`src/rtl/ioblock_cfg_pkg.sv`:
```
// Shared types and constants for the ioblock50 configuration controller.
// Holds the word width, TSMUX encodings, the FSM state encoding and the reserved-encoding check.
package ioblock_cfg_pkg;

    localparam int CFG_W = 3;

    localparam logic [1:0] TS_OFF  = 2'b00;
    localparam logic [1:0] TS_CTRL = 2'b01;
    localparam logic [1:0] TS_RSVD = 2'b10;
    localparam logic [1:0] TS_ON   = 2'b11;

    typedef enum logic [2:0] {
        ST_IDLE,
        ST_LOAD,
        ST_SHIFT,
        ST_LATCH,
        ST_FIN
    } cfg_state_t;

    function automatic logic is_rsvd_ts(input logic [1:0] ts);
        return ts == TS_RSVD;
    endfunction

endpackage

```
`src/rtl/ioblock_cfg_shifter.sv`:
```
// Parallel-in serial-out image register, MSB shown first; load and shift take effect on the next edge.
// No backpressure: shifts every cycle shift is high, load has priority.
module ioblock_cfg_shifter #(
    parameter int W = 24
) (
    input  logic         IOCLK,
    input  logic         RESETN,
    input  logic         load,
    input  logic [W-1:0] load_dat,
    input  logic         shift,
    output logic         sout
);

    logic [W-1:0] sreg_q;

    always_ff @(posedge IOCLK or negedge RESETN) begin
        if (!RESETN) begin
            sreg_q <= '0;
        end else if (load) begin
            sreg_q <= load_dat;
        end else if (shift) begin
            sreg_q <= {sreg_q[W-2:0], 1'b0};
        end
    end

    assign sout = sreg_q[W-1];

endmodule

```
`src/rtl/ioblock_cfg_ctrl.sv`:
```
// Collects one config word per I/O block, shifts the image down the chain and pulses a single latch.
// 4*NUM_IO+2 cycles START->DONE plus host stalls; host throttled by WR_READY (LOAD only), SHIFT never stalls.
module ioblock_cfg_ctrl #(
    parameter int NUM_IO = 8,
    parameter int CFG_W  = 3
) (
    input  logic             IOCLK,
    input  logic             RESETN,
    input  logic             START,
    input  logic             WR_VALID,
    output logic             WR_READY,
    input  logic [CFG_W-1:0] WR_DATA,
    output logic             CFG_DATA,
    output logic             CFG_EN,
    output logic             CFG_LATCH,
    output logic             BUSY,
    output logic             DONE,
    output logic             ERR
);

    import ioblock_cfg_pkg::*;

    localparam int NBITS = NUM_IO * CFG_W;
    localparam int IDX_W = (NUM_IO > 1) ? $clog2(NUM_IO) : 1;
    localparam int BC_W  = $clog2(NBITS);
    localparam logic [IDX_W-1:0] IDX_LAST = IDX_W'(NUM_IO - 1);
    localparam logic [BC_W-1:0]  BC_LAST  = BC_W'(NBITS - 1);

    cfg_state_t       state_q, state_d;
    logic [IDX_W-1:0] idx_q;
    logic [BC_W-1:0]  bcnt_q;
    logic [NBITS-1:0] buf_q;
    logic [NBITS-1:0] load_img;
    logic             err_q;
    logic             xfer;
    logic             idx_last;
    logic             bcnt_last;
    logic             shift_out;

    assign idx_last  = (idx_q == IDX_LAST);
    assign bcnt_last = (bcnt_q == BC_LAST);
    assign xfer      = WR_READY & WR_VALID;

    always_ff @(posedge IOCLK or negedge RESETN) begin
        if (!RESETN) begin
            state_q <= ST_IDLE;
        end else begin
            state_q <= state_d;
        end
    end

    always_comb begin
        state_d   = state_q;
        WR_READY  = 1'b0;
        BUSY      = 1'b1;
        CFG_EN    = 1'b0;
        CFG_LATCH = 1'b0;
        DONE      = 1'b0;
        unique case (state_q)
            ST_IDLE: begin
                BUSY = 1'b0;
                if (START) state_d = ST_LOAD;
            end
            ST_LOAD: begin
                WR_READY = 1'b1;
                if (WR_VALID && idx_last) state_d = ST_SHIFT;
            end
            ST_SHIFT: begin
                CFG_EN = 1'b1;
                if (bcnt_last) state_d = ST_LATCH;
            end
            ST_LATCH: begin
                CFG_LATCH = 1'b1;
                state_d   = ST_FIN;
            end
            ST_FIN: begin
                DONE    = 1'b1;
                state_d = ST_IDLE;
            end
            default: begin
                BUSY    = 1'b0;
                state_d = ST_IDLE;
            end
        endcase
    end

    // Zeroed buffer means TSMUX=off on every block, so a reset never drives pads.
    always_ff @(posedge IOCLK or negedge RESETN) begin
        if (!RESETN) begin
            idx_q  <= '0;
            bcnt_q <= '0;
            buf_q  <= '0;
            err_q  <= 1'b0;
        end else begin
            if (state_q == ST_IDLE) begin
                idx_q  <= '0;
                bcnt_q <= '0;
                if (START) err_q <= 1'b0;
            end
            if (xfer) begin
                buf_q[int'(idx_q) * CFG_W +: CFG_W] <= WR_DATA;
                if (!idx_last) idx_q <= idx_q + IDX_W'(1);
                if (is_rsvd_ts(WR_DATA[CFG_W-1 -: 2])) err_q <= 1'b1;
            end
            if (state_q == ST_SHIFT && !bcnt_last) begin
                bcnt_q <= bcnt_q + BC_W'(1);
            end
        end
    end

    // The last word is still on WR_DATA when the shifter loads, so splice it in here.
    always_comb begin
        load_img = buf_q;
        load_img[NBITS-1 -: CFG_W] = WR_DATA;
    end

    ioblock_cfg_shifter #(
        .W(NBITS)
    ) u_shifter (
        .IOCLK   (IOCLK),
        .RESETN  (RESETN),
        .load    (xfer & idx_last),
        .load_dat(load_img),
        .shift   (CFG_EN),
        .sout    (shift_out)
    );

    assign CFG_DATA = shift_out & CFG_EN;
    assign ERR      = err_q;

endmodule

```
`config.mk`:
```
export PLATFORM = asap7
export DESIGN_NAME = ioblock_cfg_ctrl
export DESIGN_NICKNAME = d
export VERILOG_FILES = /design/src/rtl/ioblock_cfg_pkg.sv /design/src/rtl/ioblock_cfg_shifter.sv /design/src/rtl/ioblock_cfg_ctrl.sv
export SDC_FILE = /design/constraint.sdc
export NUM_CORES = 1
export LEC_CHECK = 0
export BUFFER_PORTS_ARGS = -buffer_cell BUFx2_ASAP7_75t_R
export CORE_UTILIZATION = 60
export CORNER = BC
export DETAILED_ROUTE_END_ITERATION = 10
export MAX_ROUTING_LAYER = M5
export PLACE_DENSITY = 0.83
export SETUP_SLACK_MARGIN = 50.0
export SLEW_MARGIN = 20
export SYNTH_ARGS = -nofsm -noshare
export SYNTH_HDL_FRONTEND = slang
export SYNTH_HIERARCHICAL = 1
export SYNTH_MINIMUM_KEEP_SIZE = 0
export SYNTH_SLANG_ARGS = --single-unit
```
`constraint.sdc`:
```
# times in ps, capacitances in fF
create_clock -name IOCLK -period 310 [get_ports IOCLK]
set_input_delay 0 -clock IOCLK [delete_from_list [all_inputs] [get_ports IOCLK]]
set_output_delay 0 -clock IOCLK [all_outputs]
set_load 5 [all_outputs]
```
`asap7_excerpts/config.mk`:
```
# Excerpt of asap7/config.mk
# The design's config.mk overrides what is set with ?=.
export DONT_USE_CELLS          = *x1p*_ASAP7* *xp*_ASAP7*
export DONT_USE_CELLS          += SDF* ICG*
export IO_PLACER_H             ?= M4
export IO_PLACER_V             ?= M5
export MIN_ROUTING_LAYER       ?= M2
export MIN_CLK_ROUTING_LAYER   ?= M4
export MAX_ROUTING_LAYER       ?= M7
```
`asap7_excerpts/tech.lef`:
```
# Excerpt of asap7/lef/asap7_tech_1x_201209.lef
LAYER M2
  TYPE ROUTING ;
  DIRECTION HORIZONTAL ;
  WIDTH 0.018 ;
  PITCH 0.045 0.036 ;
END M2
LAYER M3
  TYPE ROUTING ;
  DIRECTION VERTICAL ;
  PITCH 0.036 ;
  WIDTH 0.018 ;
END M3
LAYER M4
  TYPE ROUTING ;
  DIRECTION HORIZONTAL ;
  PITCH 0.048 ;
  WIDTH 0.024 ;
END M4
LAYER M5
  TYPE ROUTING ;
  DIRECTION VERTICAL ;
  PITCH 0.048 ;
  WIDTH 0.024 ;
END M5
LAYER M6
  TYPE ROUTING ;
  DIRECTION HORIZONTAL ;
  PITCH 0.064 ;
  WIDTH 0.032 ;
END M6
LAYER M7
  TYPE ROUTING ;
  DIRECTION VERTICAL ;
  PITCH 0.064 ;
  WIDTH 0.032 ;
  TYPE ROUTING ;
  DIRECTION VERTICAL ;
END M7
# Excerpt of asap7/lef/asap7sc7p5t_28_R_1x_220121a.lef
SITE asap7sc7p5t
  CLASS CORE ;
  SIZE 0.054 BY 0.270 ;
END asap7sc7p5t
```
`asap7_excerpts/setRC.tcl`:
```
# Excerpt of asap7/setRC.tcl
# kohm/um and fF/um, for estimates until the routed wires are extracted.
set_layer_rc -layer M2 -resistance 4.62311E-02 -capacitance 1.84542E-01
set_layer_rc -layer M3 -resistance 3.63251E-02 -capacitance 1.53955E-01
set_layer_rc -layer M4 -resistance 2.03083E-02 -capacitance 1.89434E-01
set_layer_rc -layer M5 -resistance 1.93005E-02 -capacitance 1.71593E-01
set_layer_rc -layer M6 -resistance 1.18619E-02 -capacitance 1.76146E-01
set_layer_rc -layer M7 -resistance 1.25311E-02 -capacitance 1.47030E-01
set_wire_rc -signal -resistance 3.23151E-02 -capacitance 1.73323E-01
set_wire_rc -clock -resistance 5.13971E-02 -capacitance 1.44549E-01
```
`asap7_excerpts/cells.lib`:
```
/* Excerpt of the cell library that the flow read, with its values unchanged. It holds, for a
   selection of cell families, the type with the most total area after synthesis (run 1). Some cells
   of the worst setup path after synthesis (run 1) are included. Delay tables are given for some
   arcs of that path. Units and nominal conditions, the same in each file, are given once. Other
   cells, attributes and tables are omitted. */
/* asap7/lib/NLDM/asap7sc7p5t_AO_RVT_FF_nldm_211120.lib.gz */
library (asap7sc7p5t_AO_RVT_FF_nldm_211120) {
  delay_model : table_lookup;
  capacitive_load_unit (1,ff);
  leakage_power_unit : "1pW";
  time_unit : "1ps";
  voltage_unit : "1V";
  nom_temperature : 0;
  nom_voltage : 0.77;
  operating_conditions (PVT_0P77V_0C) {
    process : 1;
    temperature : 0;
    voltage : 0.77;
  }
  cell (AO21x1_ASAP7_75t_R) {
    area : 0.08748;
    leakage_power () {
      value : 82.0151;
    }
    pin (Y) {
      direction : output;
      function : "(A1 * A2) + (B)";
      max_capacitance : 46.08;
    }
    pin (A1) {
      direction : input;
      capacitance : 0.620008;
    }
    pin (A2) {
      direction : input;
      capacitance : 0.634173;
    }
    pin (B) {
      direction : input;
      capacitance : 0.634463;
    }
  }
}
/* asap7/lib/NLDM/asap7sc7p5t_INVBUF_RVT_FF_nldm_220122.lib.gz */
library (asap7sc7p5t_INVBUF_RVT_FF_nldm_211120) {
  lu_table_template (delay_template_7x7_x1) {
    variable_1 : input_net_transition;
    variable_2 : total_output_net_capacitance;
  }
  cell (BUFx6f_ASAP7_75t_R) {
    area : 0.1458;
    pin (Y) {
      direction : output;
      function : "A";
      max_capacitance : 184.32;
      timing () {
        related_pin : "A";
        timing_sense : positive_unate;
        timing_type : combinational;
        cell_rise (delay_template_7x7_x1) {
          index_1 ("5, 10, 20, 40, 80, 160, 320");
          index_2 ("2.88, 5.76, 11.52, 23.04, 46.08, 92.16, 184.32");
          values ( \
            "11.1796, 12.8783, 15.8158, 21.211, 31.6714, 52.4367, 93.878", \
            "12.7552, 14.4453, 17.3573, 22.7503, 33.1754, 54.0266, 95.4381", \
            "15.2904, 17.0001, 19.9247, 25.3504, 35.7968, 56.5456, 97.9057", \
            "18.7636, 20.5212, 23.5191, 28.9429, 39.4394, 60.216, 101.649", \
            "23.2679, 25.1298, 28.2278, 33.6601, 44.03, 64.9119, 106.453", \
            "28.7549, 30.8306, 34.1025, 39.6278, 50.11, 70.8639, 112.367", \
            "34.8474, 37.2272, 40.9109, 46.8083, 57.3144, 77.7961, 119.399" \
          );
        }
      }
    }
    pin (A) {
      direction : input;
      capacitance : 1.33316;
    }
  }
}
/* asap7/lib/NLDM/asap7sc7p5t_OA_RVT_FF_nldm_211120.lib.gz */
library (asap7sc7p5t_OA_RVT_FF_nldm_211120) {
  cell (OA211x2_ASAP7_75t_R) {
    area : 0.11664;
    leakage_power () {
      value : 109.87;
    }
    pin (Y) {
      direction : output;
      function : "(A1 * B * C) + (A2 * B * C)";
      max_capacitance : 92.16;
    }
    pin (A1) {
      direction : input;
      capacitance : 0.541166;
    }
    pin (A2) {
      direction : input;
      capacitance : 0.570419;
    }
    pin (B) {
      direction : input;
      capacitance : 0.437017;
    }
    pin (C) {
      direction : input;
      capacitance : 0.447261;
    }
  }
}
/* asap7/lib/NLDM/asap7sc7p5t_SIMPLE_RVT_FF_nldm_211120.lib.gz */
library (asap7sc7p5t_SIMPLE_RVT_FF_nldm_250407) {
  lu_table_template (delay_template_7x7) {
    variable_1 : input_net_transition;
    variable_2 : total_output_net_capacitance;
  }
  cell (AND2x2_ASAP7_75t_R) {
    area : 0.08748;
    pin (Y) {
      direction : output;
      function : "(A * B)";
      max_capacitance : 92.16;
      timing () {
        related_pin : "A";
        timing_sense : positive_unate;
        timing_type : combinational;
        cell_rise (delay_template_7x7) {
          index_1 ("5, 10, 20, 40, 80, 160, 320");
          index_2 ("1.44, 2.88, 5.76, 11.52, 23.04, 46.08, 92.16");
          values ( \
            "14.6598, 17.17, 21.5001, 29.4075, 44.7369, 75.1888, 135.979", \
            "15.6383, 18.1461, 22.4705, 30.3905, 45.7243, 76.1816, 136.974", \
            "17.3846, 19.9057, 24.2429, 32.1739, 47.51, 77.9639, 138.773", \
            "19.8962, 22.4671, 26.8813, 34.9042, 50.2666, 80.7151, 141.524", \
            "23.2849, 25.939, 30.4172, 38.4643, 53.8928, 84.4278, 145.21", \
            "27.1954, 30.0272, 34.6335, 42.7842, 58.2199, 88.7112, 149.591", \
            "30.6448, 33.8535, 38.8418, 47.1981, 62.8445, 93.355, 154.276" \
          );
        }
      }
    }
    pin (A) {
      direction : input;
      capacitance : 0.565527;
    }
    pin (B) {
      direction : input;
      capacitance : 0.577011;
    }
  }
  cell (NAND2x1_ASAP7_75t_R) {
    area : 0.08748;
    cell_leakage_power : 73.0228;
    leakage_power () {
      value : 73.0228;
    }
    pin (Y) {
      direction : output;
      function : "(!A) + (!B)";
      max_capacitance : 46.08;
    }
    pin (A) {
      direction : input;
      capacitance : 1.07898;
    }
    pin (B) {
      direction : input;
      capacitance : 1.08055;
    }
  }
}
/* asap7/lib/NLDM/asap7sc7p5t_SEQ_RVT_FF_nldm_220123.lib */
library (asap7sc7p5t_SEQ_RVT_FF_nldm_220123) {
  cell (DFFASRHQNx1_ASAP7_75t_R) {
    area : 0.37908;
    leakage_power () {
      value : 190.671;
    }
    pin (QN) {
      direction : output;
      function : "IQN";
      max_capacitance : 46.08;
    }
    pin (CLK) {
      direction : input;
      capacitance : 0.503152;
    }
    pin (D) {
      direction : input;
      capacitance : 0.623429;
    }
    pin (RESETN) {
      direction : input;
      capacitance : 0.802909;
    }
    pin (SETN) {
      direction : input;
      capacitance : 1.16446;
    }
    ff (IQN,IQNN) {
      clear : "!SETN";
      clocked_on : "CLK";
      next_state : "!D";
      preset : "!RESETN";
    }
  }
}
```
Word level (Yosys, flattened, before mapping)
Index checks and enable logic that the tools add are counted.
{"block": "totals", "ff_bits": 60, "input_bits": 7, "wordCells": 54, "out_inout_bits": 7}
{"block": "classes", "n_shift": 2, "addsub": 3, "n_mux": 21, "eq_ne": 10, "multipliers": 1, "n_reduce_logical": 8, "n_bitwise": 3}
{"cell": "$mux W24", "n": 2}
{"cell": "$neg A5 Y33", "n": 1}
{"cell": "$shift A3 B33 Y24 const A", "n": 1}
{"cell": "$shiftx A3 B33 Y24", "n": 1}
{"cell": "$bwmux W24", "n": 1}
{"cell": "$mux W3", "n": 6}
{"cell": "$pmux W3 S4", "n": 1}
{"cell": "$mux W5", "n": 2}
{"cell": "$mux W1", "n": 9}
{"cell": "$eq A3 B2 Y1 const B", "n": 2}
{"cell": "$eq A3 B3 Y1 const B", "n": 2}
{"cell": "$ne A2 B2 Y1 const B", "n": 3}
{"cell": "$add A5 B1 Y5 const B", "n": 1}
{"cell": "$eq A5 B5 Y1 const B", "n": 1}
{"cell": "$mul A3 B2 Y5 const B", "n": 1}
{"cell": "$reduce_bool A2 Y1", "n": 2}
{"cell": "$reduce_or A4 Y1", "n": 1}
{"cell": "$add A3 B1 Y3 const B", "n": 1}
{"cell": "$and A1 B1 Y1", "n": 3}
{"cell": "$eq A3 B1 Y1 const B", "n": 1}
{"cell": "$logic_not A3 Y1", "n": 1}
{"cell": "$reduce_and A3 Y1", "n": 1}
{"cell": "$eq A2 B2 Y1 const B", "n": 1}
{"cell": "$logic_and A1 B1 Y1", "n": 2}
{"cell": "$logic_not A1 Y1", "n": 1}

Logic depth before layout (Yosys ltp)
Gate-level depths: netlist (run 1).
{"block": "depth", "word_depth": 5, "depth_mapped": 8, "mapped_depth_nobuf": 6}

By module
The synthesis (run 1) kept the hierarchy.
{"module": "ioblock_cfg_ctrl", "seq_area_each_um2": 12.510, "cells_per_inst": 177, "n_inst": 1, "area_per_inst_um2": 25.296}
{"module": "ioblock_cfg_shifter", "seq_area_each_um2": 9.098, "cells_per_inst": 129, "n_inst": 1, "area_per_inst_um2": 18.254}

Worst setup path before layout (run 1)
No wires, ideal clock.
{"block": "synth_timing", "path_kind": "flip-flop to flip-flop", "startpoint": "reg state_q[0]", "endpoint": "reg u_shifter.sreg_q[13]", "period_less_slack_ps": 223.4, "path_buffers": 2, "setup_slack_ps": 86.6, "setup_time_ps": 5.2, "t_arrival_ps": 218.2, "stages_incl_launch_ff": 9, "cell_sequence": "DFFASRHQNx1 > INVx3 > AND5x2 > BUFx6f > AND2x2 > INVx2 > BUFx3 > OA211x2 > AO21x2"}
{"block": "synth_via", "elab_chain_len": 5, "word_cells_on_any_way": 8, "classes_between": "2 x eq/ne; 3 x mux; 2 x bitwise; 1 x reduce/logical"}
{"element": "from (decl)", "line_no": "ioblock_cfg_ctrl.sv:29", "text": "cfg_state_t state_q, state_d;"}
{"element": "from (signal assigned)", "line_no": "ioblock_cfg_ctrl.sv:48", "text": "state_q <= state_d;"}
{"element": "$eq A3 B1 Y1", "line_no": "ioblock_cfg_ctrl.sv:59", "text": "unique case (state_q)"}
{"element": "$mux W1", "line_no": "ioblock_cfg_ctrl.sv:59"}
{"element": "$and A1 B1 Y1", "line_no": "ioblock_cfg_ctrl.sv:42", "text": "assign xfer = WR_READY & WR_VALID;"}
{"element": "$and A1 B1 Y1", "line_no": "ioblock_cfg_ctrl.sv:122", "text": ".load (xfer & idx_last),"}
{"element": "$mux W24 / $reduce_bool A2 Y1 (equally long branches)"}
{"element": "to (signal assigned)", "line_no": "ioblock_cfg_shifter.sv:20", "text": "sreg_q <= load_dat;"}
{"element": "to (signal assigned)", "line_no": "ioblock_cfg_shifter.sv:22", "text": "sreg_q <= {sreg_q[W-2:0], 1'b0};"}
{"element": "to (decl)", "line_no": "ioblock_cfg_shifter.sv:14", "text": "logic [W-1:0] sreg_q;"}
Several ways; a longest one is shown, not always the timed one.
A chain may end at the register's enable or synchronous reset.

Worst setup path in the final report (run 1)
{"block": "layout_timing", "startpoint": "reg state_q[2]", "endpoint": "reg u_shifter.sreg_q[21]"}
The elaborated chain is that of the path after synthesis.

The excerpt's cells in the synthesized netlist (run 1)
{"cell": "DFFASRHQNx1", "n": 57, "area_um2": 21.608}
{"cell": "NAND2x1", "n": 34, "area_um2": 2.974}
{"cell": "AO21x1", "n": 33, "area_um2": 2.887}
{"cell": "OA211x2", "n": 24, "area_um2": 2.799}
{"cell": "BUFx6f", "n": 6, "area_um2": 0.875}
{"cell": "AND2x2", "n": 2, "area_um2": 0.175}
{"cell": "types not in the excerpt (25)", "n": 150, "area_um2": 12.233}
{"cell": "total", "n": 306, "area_um2": 43.550}

Worst setup path after synthesis (run 1), arc by arc
No wires, ideal clock.
{"block": "synth_path_start", "path_kind": "flip-flop to flip-flop", "launch_clock_arrival_ps": 0.0}
{"cell": "DFFASRHQNx1", "arc": "CLK to QN", "edges": "rise to fall", "input_transition_ps": 0.0, "fanout": 7, "output_load_fF": 6.55, "arc_delay_ps": 57.0}
{"cell": "INVx3", "arc": "A to Y", "edges": "fall to rise", "input_transition_ps": 44.1, "fanout": 7, "output_load_fF": 5.39, "arc_delay_ps": 17.4}
{"cell": "AND5x2", "arc": "A to Y", "edges": "rise to rise", "input_transition_ps": 21.2, "fanout": 6, "output_load_fF": 4.36, "arc_delay_ps": 30.8}
{"cell": "BUFx6f", "arc": "A to Y", "edges": "rise to rise", "input_transition_ps": 20.7, "fanout": 10, "output_load_fF": 7.48, "arc_delay_ps": 18.0}
{"cell": "AND2x2", "arc": "A to Y", "edges": "rise to rise", "input_transition_ps": 11.2, "fanout": 6, "output_load_fF": 4.35, "arc_delay_ps": 20.6}
{"cell": "INVx2", "arc": "A to Y", "edges": "rise to fall", "input_transition_ps": 17.1, "fanout": 7, "output_load_fF": 3.58, "arc_delay_ps": 10.2}
{"cell": "BUFx3", "arc": "A to Y", "edges": "fall to fall", "input_transition_ps": 12.7, "fanout": 10, "output_load_fF": 5.51, "arc_delay_ps": 18.7}
{"cell": "OA211x2", "arc": "C to Y", "edges": "fall to fall", "input_transition_ps": 12.4, "fanout": 1, "output_load_fF": 0.64, "arc_delay_ps": 27.8}
{"cell": "AO21x2", "arc": "B to Y", "edges": "fall to fall", "input_transition_ps": 9.2, "fanout": 1, "output_load_fF": 0.62, "arc_delay_ps": 17.7}
{"block": "synth_path_end", "t_arrival_ps": 218.2, "t_required_ps": 304.8, "setup_slack_ps": 86.6}

==> metrics.yaml, run 1 <==
floorplan:
  die_x_um: 10.52
  start_util_pct: 61.37
  die_y_um: 10.52
  core-area_um2: 70.96
  ioPinCount: 14
  num_rows: 31
  design.die.area_um2: 110.6
worst_setup_path:
  crit_required_ps: 351
  r2r-end: "u_shifter/sreg_q[21]"
  critPathCaptureType: "register"
  worstRegToRegCells: 6
  r2r-start: "state_q[2]"
  crit_type: "register to register"
  cp_data_arrival_time_ps: 286
  cp-start-kind: "register"
  reg2reg_setup_slack_ps: 65
  worstPathMaxFanout: 25
timing:
  tightest_slew_ps: 189.7
  slew_headroom_pct: 40.70
  fmax_mhz: 4079
  rsz0062_at_grt: "no"
  finalClockSkew_ps: 3.496
  hold_viol_final: 0
  slew_violations: 0
  setup_viol: 0
  fin_ws_ps: 64.83
  period_needed_ps: 245.2
  fin_crit_sh_pct: 79.09
  finalSetupTns_ps: 0
yosys:
  synthCells: 306
  synth_top_cell_area_share_pct: 49.61
  avgSynthCellArea_um2: 0.1423
  synth_cell_types: 31
  yosysWarnings: 33
  synth_area_leader_cell: "DFFASRHQNx1"
  ys_ff_latch: 57
  yosys-top-cells-area: "DFFASRHQNx1 (50%), NAND2x1 (6.8%), AO21x1 (6.6%)"
  syn-cell-area_um2: 43.55
  seq_area_frac_synth_pct: 49.61
run_status:
  run_status: "complete, no violations"
grt:
  grt_pass1_vias: 2733
  track_usage_pct: 11.21
  grt_busiest_layer: "M2"
  grt_first_pass_wirelength_um: 1220
  grt_overflow: 0
  grt_max_degree: 58
  grt_use_m3_pct: 17.38
  grtUsagem2_pct: 19.36
  use_m4_pct: 2.094
min_path:
  hold_end: "state_q[0]"
  worstHoldPathCells: 4
  worst_hold_path_type: "input port to register"
  worstHoldStart: "START"
routing:
  ant_nets: 0
  wl_m2_um: 265
  firstDrtPassIters: 4
  postRouteWirelength_um: 735
  drt_iter0_drc: 76
  vias_per_cell: 6.548
  drc: 0
  dr_wl_m4_um: 79
  route.m3.wl_um: 370
  vias: 2973
  avgRoutedWirePerCell_um: 1.619
finish:
  diodes: 0
  drive_gt1_share_pct: 27.55
  area_delta_synth_final_pct: 14.43
  num-fill-cells: 371
  design_area_um2: 49.83
  fin_util_pct: 70.23
  nets: 395
power:
  leakagePower_uw: 0.02435
  vdd.ir_drop.worst_v: 0.004362
  p_total_uw: 1096
  p_per_area_nw_per_um2: 22000
place:
  place_area_um2: 47.09
  port_buffers: 13
  dp_hpwl_um: 483.1
  pre_cts_ws_ps: 79.36
  place.gp.congestion: 0.5477
job:
  maxCapViolations: 0
clock_network:
  cts_tree: "built"
  cts_setup_buffers: 0
  clkTransAtPathRegs_ps: 22
  clk_latency_ps: 44
  cts_buffers: 9
  clock_sinks: 57
  cts-root-buf: "BUFx2"
  clk_path_buf_depth: 2
  htree_levels: 3
## layout by cell type, fill, tap and decap left out, drive strengths merged, types with 3 or more instances in the layout
cell type,instances
OA211,24
INV,59
OR2,3
OR3,5
AND2,7
AO32,5
AND3,27
TIEHI,57
NAND2,34
BUF,44
DFFASRHQN,57
NOR2,3
OA21,3
AO21,52
## sequential cells by signal, indices dropped and copies added (netlist names)
| name | flops |
|---|---|
| idx_q | 3 |
| ERR | 1 |
| state_q | 3 |
| buf_q | 21 |
| bcnt_q | 5 |
| u_shifter/sreg_q | 24 |
## synthesized netlist by cell type (all sizes together)
master / n
OAI21: 1
OA211: 24
AO21: 52
OR5: 2
NOR2: 3
TIEHI: 2
XOR2: 1
OR3: 5
AND3: 27
AND2: 7
NAND2: 34
AOI21: 1
DFFASRHQN: 57
OR4: 1
OR2: 3
BUF: 14
OA21: 3
AO32: 5
AOI22: 1
AND5: 2
AND4: 2
NOR3: 1
INV: 58
## power by group
part | leakage (uW) | switching, uW | internal [uW]
registers | 0.00620 | 68.2 | 384
clock network | 0.00119 | 99.9 | 109
logic | 0.0170 | 212 | 222
total | 0.0243 | 380 | 716
## repair_timing
item,in CTS,in global routing
hold endpoints to repair,84,2
hold buffers,15,1
gates resized for setup,0,0
## worst max path at each step
stage                     from  cells after the start  slack (ps)                    to
CTS                 state_q[2]                      6          68  u_shifter/sreg_q[21]
global route        state_q[2]                      6          56  u_shifter/sreg_q[21]
global placement    state_q[0]                      6          84  u_shifter/sreg_q[11]
floorplan           state_q[0]                      8          87  u_shifter/sreg_q[13]
detailed placement  state_q[0]                      6          79   u_shifter/sreg_q[9]
finish              state_q[2]                      6          65  u_shifter/sreg_q[21]
## layer usage
layer	share of wire, %	vias up
M7	0	-
M6	0	0
M5	2.9	0
M4	11	29
M3	50	206
M2	36	1612
M1	-	1126
## logic make-up after synthesis
logic type	share of synthesized area (%)
AOI/OAI and AO/OA	20.42
xor gates and xnor gates	0.3683
other	0.2009
DFF	49.61
buffers and inverters	9.876
and+or+nand+nor	19.52
## per-stage QoR
stage | hold slack (ps) | std cells
floorplan | -16.90 | 361
global placement | 19.77 | 423
detailed placement | 20.89 | 423
CTS | 0.8308 | 453
global route | 0.08896 | 454
finish | 1.914 | 454
## worst max-delay path, cell delays in order, from the launching register on
cell         delay, ps
DFFASRHQNx1         71
AND5x2              52
AND2x2              22
INVx2               22
OA211x2             40
AO21x1              16
BUFx2               13
## layout make-up
| cell class | count | area [um^2] | area share [%] |
|---|---|---|---|
| sequential | 57 | 21.61 | 43.36 |
| multi-input combinational | 175 | 17.55 | 35.23 |
| inverter | 58 | 2.595 | 5.208 |
| tie | 57 | 2.493 | 5.003 |
| timing repair buffer | 30 | 2.202 | 4.418 |
| tap | 62 | 1.808 | 3.628 |
| clock buffer | 14 | 1.487 | 2.984 |
| clock inverter | 1 | 0.08748 | 0.1755 |
Power figures use the tool's default switching activity.
==> run 2, diff against run 1 <==
==> constraint.sdc (replaced) <==
# times in ps, capacitances in fF
create_clock -name IOCLK -period 250 [get_ports IOCLK]
set_input_delay 0 -clock IOCLK [delete_from_list [all_inputs] [get_ports IOCLK]]
set_output_delay 0 -clock IOCLK [all_outputs]
set_load 5 [all_outputs]
==> run 2 against run 1 <==
  * Clock skew shrank 0.48 ps
  * Maximum frequency grew 19%
  * Clock power grew 26%
  * Total power grew 27%
  * Count of clock-buffer cells in the layout shrank 1
  * Sequential power grew 23%
  * Critical path type unchanged
  * Critical endpoint is now u_shifter/sreg_q[10]
  * Highest routed layer unchanged
==> metrics.yaml, run 2 (same netlist as run 1, synthesis figures left out) <==
routing:
  dr_wl_m4_um: 90  # +14%
  avgRoutedWirePerCell_um: 1.729  # +6.8%
  vias: 3031  # +2.0%
  firstDrtPassIters: 4  # unchanged
  vias_per_cell: 6.575  # +0.40%
  drc: 0  # unchanged
  route.m3.wl_um: 403  # +8.9%
  wl_m2_um: 286  # +7.9%
  postRouteWirelength_um: 797  # +8.4%
  drt_iter0_drc: 114  # +50%
  ant_nets: 0  # unchanged
worst_setup_path:
  crit_family: "simple AND/OR/NAND/NOR gates"
  path_buf_inv: 2  # unchanged
  worstPathMaxFanout: 25  # unchanged
  critPathCaptureType: "register"
  max_stage_delay_ps: 49  # -23 ps
  crit_type: "register to register"
  cp_data_arrival_time_ps: 246  # -40 ps
  crit_required_ps: 290  # -61 ps
  crit_slowest_cell: "DFFASRHQNx1"
  cp_cell_sequence: "BUFx6f -> AND5x2 -> AND2x6 -> CKINVDCx8 -> OA211x2 -> AO21x2"
  cp-start-kind: "register"
timing:
  fin_crit_sh_pct: 82.37  # +3.3 points
  hold_viol_final: 0  # unchanged
  setup_viol: 0  # unchanged
  hold_ws_ps: 0.3545  # -1.559 ps
  fmax_mhz: 4856  # +19%
  finalSetupTns_ps: 0  # unchanged
  period_needed_ps: 205.9  # -39.25 ps
  tightest_slew_ps: 190.5  # +0.8002 ps
  rsz0062_at_grt: "no"
  slew_violations: 0  # unchanged
  slew_headroom_pct: 40.45  # -0.25 points
  finalClockSkew_ps: 3.021  # -0.4754 ps
finish:
  diodes: 0  # unchanged
  final_cell_mix: "DFFASRHQNx1 (57), TIEHIx1 (57), INVx1 (55)"
  drive_gt1_share_pct: 28.82  # +1.3 points
  nets: 403  # +2.0%
  area_delta_synth_final_pct: 17.18
  reg.largest.list: "u_shifter/sreg_q: 24 flops, buf_q: 21 flops, bcnt_q: 5 flops"
  top_register: "u_shifter/sreg_q"
  num-fill-cells: 343  # -7.5%
  largest_reg_flops: 24  # unchanged
place:
  place.gp.congestion: 0.5653  # +3.2%
  port_buffers: 13  # unchanged
  dp_hpwl_um: 470.2  # -2.7%
grt:
  grt_pass1_vias: 2763  # +1.1%
  grt_overflow: 0  # unchanged
  grt_max_degree: 58  # unchanged
  grt_first_pass_wirelength_um: 1273  # +4.3%
  track_usage_pct: 11.80  # +0.59 points
power:
  vdd.ir_drop.worst_v: 0.005394  # +24%
  switching_power_uw: 484.3  # +27%
  pwr-share-clk_pct: 18.9  # -0.2 points
  comb_power_share_pct: 41.3  # +1.6 points
  p_int_uw: 908.2  # +27%
  p_total_uw: 1393  # +27%
  swShare_pct: 34.78  # +0.075 points
  p_seq_share_pct: 39.8  # -1.5 points
  p_per_area_nw_per_um2: 27290  # +24%
  leakagePower_uw: 0.02600  # +6.8%
clock_network:
  clock_sinks: 57  # unchanged
  clkTransAtPathRegs_ps: 22  # about the same
  clk_path_buf_depth: 2  # unchanged
  cts_tree: "built"
  cts_buffers: 9  # unchanged
  htree_levels: 3  # unchanged
  clk_latency_ps: 44  # about the same
  cts-root-buf: "BUFx2"
floorplan:
  core-area_um2: 70.96  # unchanged
  start_util_pct: 61.37  # unchanged
  design.die.area_um2: 110.6  # unchanged
  die_y_um: 10.52  # unchanged
  ioPinCount: 14  # unchanged
  num_rows: 31  # unchanged
  die_x_um: 10.52  # unchanged
run_status:
  run_status: "complete, no violations"
job:
  maxCapViolations: 0  # unchanged
min_path:
  worst_hold_path_type: "input port to async pin"
[run 2: cell types whose count changed in the layout (fill, tap and decap cells not counted)]
cell and delta:
BUFx3 +7, AND2x6 +2, BUFx2 -2, AND2x2 -1, BUFx12 +1, BUFx6f +1, BUFx8 -1, CKINVDCx8 +1
INVx2 -1
[run 2: layout make-up]
cell class	count	area [um^2]	share of cell area (%)
clock buffer	13	1.473	2.886
clock inverter	1	0.08748	0.1714
inverter	58	2.858	5.600
multi-input combinational	176	17.82	34.91
sequential	57	21.61	42.34
tap	62	1.808	3.543
tie	57	2.493	4.886
timing repair buffer	37	2.887	5.657
[run 2: repair_timing]
action	4_1_cts	5_1_grt
pin swaps	0	1
hold buffers	15	0
hold endpoints to repair	84	0
setup buffers	7	0
setup endpoints to repair	27	23
gates cloned	0	1
resized for setup	3	3
[run 2: power by group through the flow]
stage,clock network [uW],registers [uW],logic [uW]
after floorplan,0,558,485
after global placement,0,567,519
after detailed placement,0,569,527
after CTS,264,553,565
after global routing,275,561,597
final,263,554,576
[run 2: worst register-to-register path, stage by stage, from the launching register on]
cell         delay (ps)
DFFASRHQNx1          49
BUFx6f               19
AND5x2               33
AND2x6               25
CKINVDCx8            28
OA211x2              31
AO21x2               18
[run 2: worst paths after layout]
| check | cells after the start | to | from | slack, ps |
|---|---|---|---|---|
| setup reg to reg | 6 | u_shifter/sreg_q[10] | state_q[1] | 44 |
| setup / recovery | 6 | u_shifter/sreg_q[10] | state_q[1] | 44 |
| min in group IOCLK | 4 | state_q[0] | START | 3 |
| hold / removal | 2 | u_shifter/sreg_q[8] | RESETN | 0.4 |
| max in group asynchronous | 2 | state_q[2] | RESETN | 207 |
| hold reg to reg | 2 | u_shifter/sreg_q[20] | buf_q[20] | 46 |
[run 2: metal layers]
metal  track usage, %  share of wire (%)  vias up
M7                  -                  0        -
M6                  -                  0        0
M5              3.098                2.1        0
M4              2.094                 11       18
M3              18.31                 51      208
M2              20.82                 36     1663
M1                  -                  -     1142
[run 2: per-stage QoR]
stage                     area (um^2)  util (%)  instances  worst slack, ps
after global routing            51.03     71.91        461            50.19
after floorplan                 46.16         -        361            38.68
after CTS                       50.61     71.32        460            52.13
after detailed placement        47.27     66.61        424            36.83
final                           51.03     71.91        461            44.07
after global placement          47.27     66.61        424            40.56
==> run 3, diff against run 2 <==
--- a/config.mk
+++ b/config.mk
@@ -6,11 +6,11 @@
 export NUM_CORES = 1
 export LEC_CHECK = 0
 export BUFFER_PORTS_ARGS = -buffer_cell BUFx2_ASAP7_75t_R
-export CORE_UTILIZATION = 60
+export CORE_UTILIZATION = 55
 export CORNER = BC
 export DETAILED_ROUTE_END_ITERATION = 10
 export MAX_ROUTING_LAYER = M5
-export PLACE_DENSITY = 0.83
+export PLACE_DENSITY = 0.8
 export SETUP_SLACK_MARGIN = 50.0
 export SLEW_MARGIN = 20
 export SYNTH_ARGS = -nofsm -noshare
==> constraint.sdc (replaced) <==
# times in ps, capacitances in fF
create_clock -name IOCLK -period 183 [get_ports IOCLK]
set_input_delay 0 -clock IOCLK [delete_from_list [all_inputs] [get_ports IOCLK]]
set_output_delay 0 -clock IOCLK [all_outputs]
set_load 5 [all_outputs]
==> run 3 against run 2 <==
  * Non-clock buffer count grew 23
  * Register-to-register slack worse by 40 ps
  * Global-route usage up 0.13 points
  * Worst hold slack better by 1.1 ps
  * Cell count increased by 6.1%
  * Sequential share of layout area decreased by 2.7 points
  * Setup slack lost 40 ps
  * Clock skew is 0.61 ps higher
  * First-iteration DRC count fell by 33%
  * Critical endpoint is now u_shifter/sreg_q[5]
==> metrics.yaml, run 3 (same netlist as run 1, synthesis figures left out) <==
run_status:
  run_status: "complete, no violations"
worst_setup_path:
  cp_data_arrival_time_ps: 221  # -25 ps
  crit_slowest_cell: "DFFASRHQNx1"
  critPathCaptureType: "register"
  worstRegToRegCells: 6  # unchanged
  crit_type: "register to register"
  cp_cell_sequence: "INVx3 -> AND5x2 -> AND2x4 -> INVx6 -> OA211x2 -> AO21x2"
  max_stage_delay_ps: 57  # +9 ps
  crit_required_ps: 224  # -66 ps
  cp-start-kind: "register"
  worstPathMaxFanout: 13  # -48%
timing:
  slew_headroom_pct: 74.21  # +34 points
  rsz0062_at_grt: "yes"
  finalSetupTns_ps: 0  # unchanged
  hold_ws_ps: 1.477  # +1.123 ps
  hold_viol_final: 0  # unchanged
  fin_crit_sh_pct: 97.99  # +16 points
  finalClockSkew_ps: 3.633  # +0.6121 ps
  period_needed_ps: 179.3  # -26.61 ps
  setup_viol: 0  # unchanged
  fmax_mhz: 5577  # +15%
  slew_violations: 0  # unchanged
  tightest_slew_ps: 82.54  # -108.0 ps
routing:
  avgRoutedWirePerCell_um: 1.785  # +3.3%
  firstDrtPassIters: 4  # unchanged
  wl_m2_um: 288  # +0.70%
  drc: 0  # unchanged
  postRouteWirelength_um: 873  # +9.5%
  drt_iter0_drc: 76  # -33%
  ant_nets: 0  # unchanged
  dr_wl_m4_um: 105  # +17%
  route.m3.wl_um: 466  # +16%
  vias_per_cell: 6.691  # +1.8%
  vias: 3272  # +8.0%
grt:
  track_usage_pct: 11.93  # +0.13 points
  grt_overflow: 0  # unchanged
  grt_max_degree: 34  # -41%
  grt_pass1_vias: 2950  # +6.8%
  grt_first_pass_wirelength_um: 1396  # +9.7%
place:
  dp_hpwl_um: 540.6  # +15%
  port_buffers: 13  # unchanged
  place.gp.congestion: 0.5672  # +0.34%
min_path:
  worst_hold_path_type: "input port to register"
  worstHoldPathCells: 4
power:
  switching_power_uw: 705.2  # +46%
  swShare_pct: 35.25  # +0.47 points
  vdd.ir_drop.worst_v: 0.008733  # +62%
  comb_power_share_pct: 43.9  # +2.6 points
  p_seq_share_pct: 37.6  # -2.2 points
  p_per_area_nw_per_um2: 36740  # +35%
  p_int_uw: 1295  # +43%
  leakagePower_uw: 0.03065  # +18%
  pwr-share-clk_pct: 18.5  # -0.4 points
finish:
  diodes: 0  # unchanged
  top_register: "u_shifter/sreg_q"
  multi_input_area_um2: 18.09  # +1.6%
  drive_gt1_share_pct: 34.12  # +5.3 points
  seqCellArea_um2: 21.61  # unchanged
  area_delta_synth_final_pct: 25.04
  num-fill-cells: 371  # +8.2%
  nets: 428  # +6.2%
  largest_reg_flops: 24  # unchanged
  reg.largest.list: "u_shifter/sreg_q: 24 flops, buf_q: 21 flops, bcnt_q: 5 flops"
  final_cell_mix: "DFFASRHQNx1 (57), TIEHIx1 (57), INVx1 (55)"
clock_network:
  cts_buffers: 9  # unchanged
  cts_tree: "built"
  clk_latency_ps: 44  # about the same
  clock_sinks: 57  # unchanged
  clk_path_buf_depth: 2  # unchanged
  clkTransAtPathRegs_ps: 23  # about the same
  htree_levels: 3  # unchanged
  cts-root-buf: "BUFx2"
floorplan:
  design.die.area_um2: 118.8  # +7.3%
  start_util_pct: 56.92  # -4.5 points
  core-area_um2: 76.52  # +7.8%
  ioPinCount: 14  # unchanged
  die_y_um: 10.90  # +3.6%
  die_x_um: 10.90  # +3.6%
  num_rows: 32  # +3.2%
job:
  maxCapViolations: 0  # unchanged
run 3: cell types whose count changed in the layout (fill, tap and decap cells not counted), moves of 2 or more:
cell	before	now
BUFx6f	1	18
NAND2x1	34	31
INVx5	0	2
AND2x6	2	0
BUFx2	37	34
BUFx3	8	17
BUFx8	2	0
NAND2x2	0	3
INVx3	1	4
run 3: what timing repair did:
item / in CTS / in global routing
hold buffers: 17 / 0
resized for setup: 29 / 7
gates cloned: 3 / 0
pin swaps: 12 / 5
setup buffers: 11 / 1
endpoints found under the hold margin: 54 / 0
endpoints found under the setup margin: 62 / 62
run 3: area by class of cell:
type,instances,area share (%)
timing repair buffer,60,10.90
timing repair inverter,2,0.3481
tie,57,4.578
tap,64,3.427
sequential,57,39.68
multi-input combinational,176,33.23
clock inverter,3,0.4552
clock buffer,12,2.490
inverter,58,4.900
run 3: stage by stage:
stage               util (%)  instances  area [um^2]  total power, uW  worst slack, ps
floorplan                  -        361        46.28             1431           -28.10
global placement       64.14        442        49.08             1525            6.297
detailed placement     64.14        442        49.08             1542            3.357
CTS                    70.83        488        54.19             1985            5.565
global route           71.17        489        54.46             2054           0.5551
finish                 71.17        489        54.46             2001            3.685
run 3: metal layers:
metal | global-route usage [%] | up-vias | share of wire (%)
M7 | - | - | 0
M6 | - | 0 | 0
M5 | 1.875 | 0 | 1.5
M4 | 2.474 | 18 | 12
M3 | 19.87 | 252 | 53
M2 | 20.16 | 1806 | 33
M1 | - | 1196 | -
run 3: path summary, 6_finish.rpt:
kind | from | to | slack [ps]
worst max register to register | state_q[0] | u_shifter/sreg_q[5] | 4
worst max-delay path | state_q[0] | u_shifter/sreg_q[5] | 4
worst min register to register | buf_q[19] | u_shifter/sreg_q[19] | 45
max in group asynchronous | RESETN | bcnt_q[1] | 151
min in group asynchronous | RESETN | u_shifter/sreg_q[11] | 5
worst min-delay path | WR_DATA[1] | u_shifter/sreg_q[22] | 1
run 3: power by group through the flow:
stage	combinational (uW)	clock, uW	sequential, uW
after floorplan	669	0	762
after global placement	764	0	762
after detailed placement	774	0	767
after CTS	864	369	751
after global routing	909	384	761
final	878	370	753
run 3: worst max-delay path: cells and delay by family, from the launching register on:
family / cells / cell delay, ps
flops: 1 / 57
simple gates: 2 / 48
compound gates: 2 / 45
buf+inv: 2 / 23
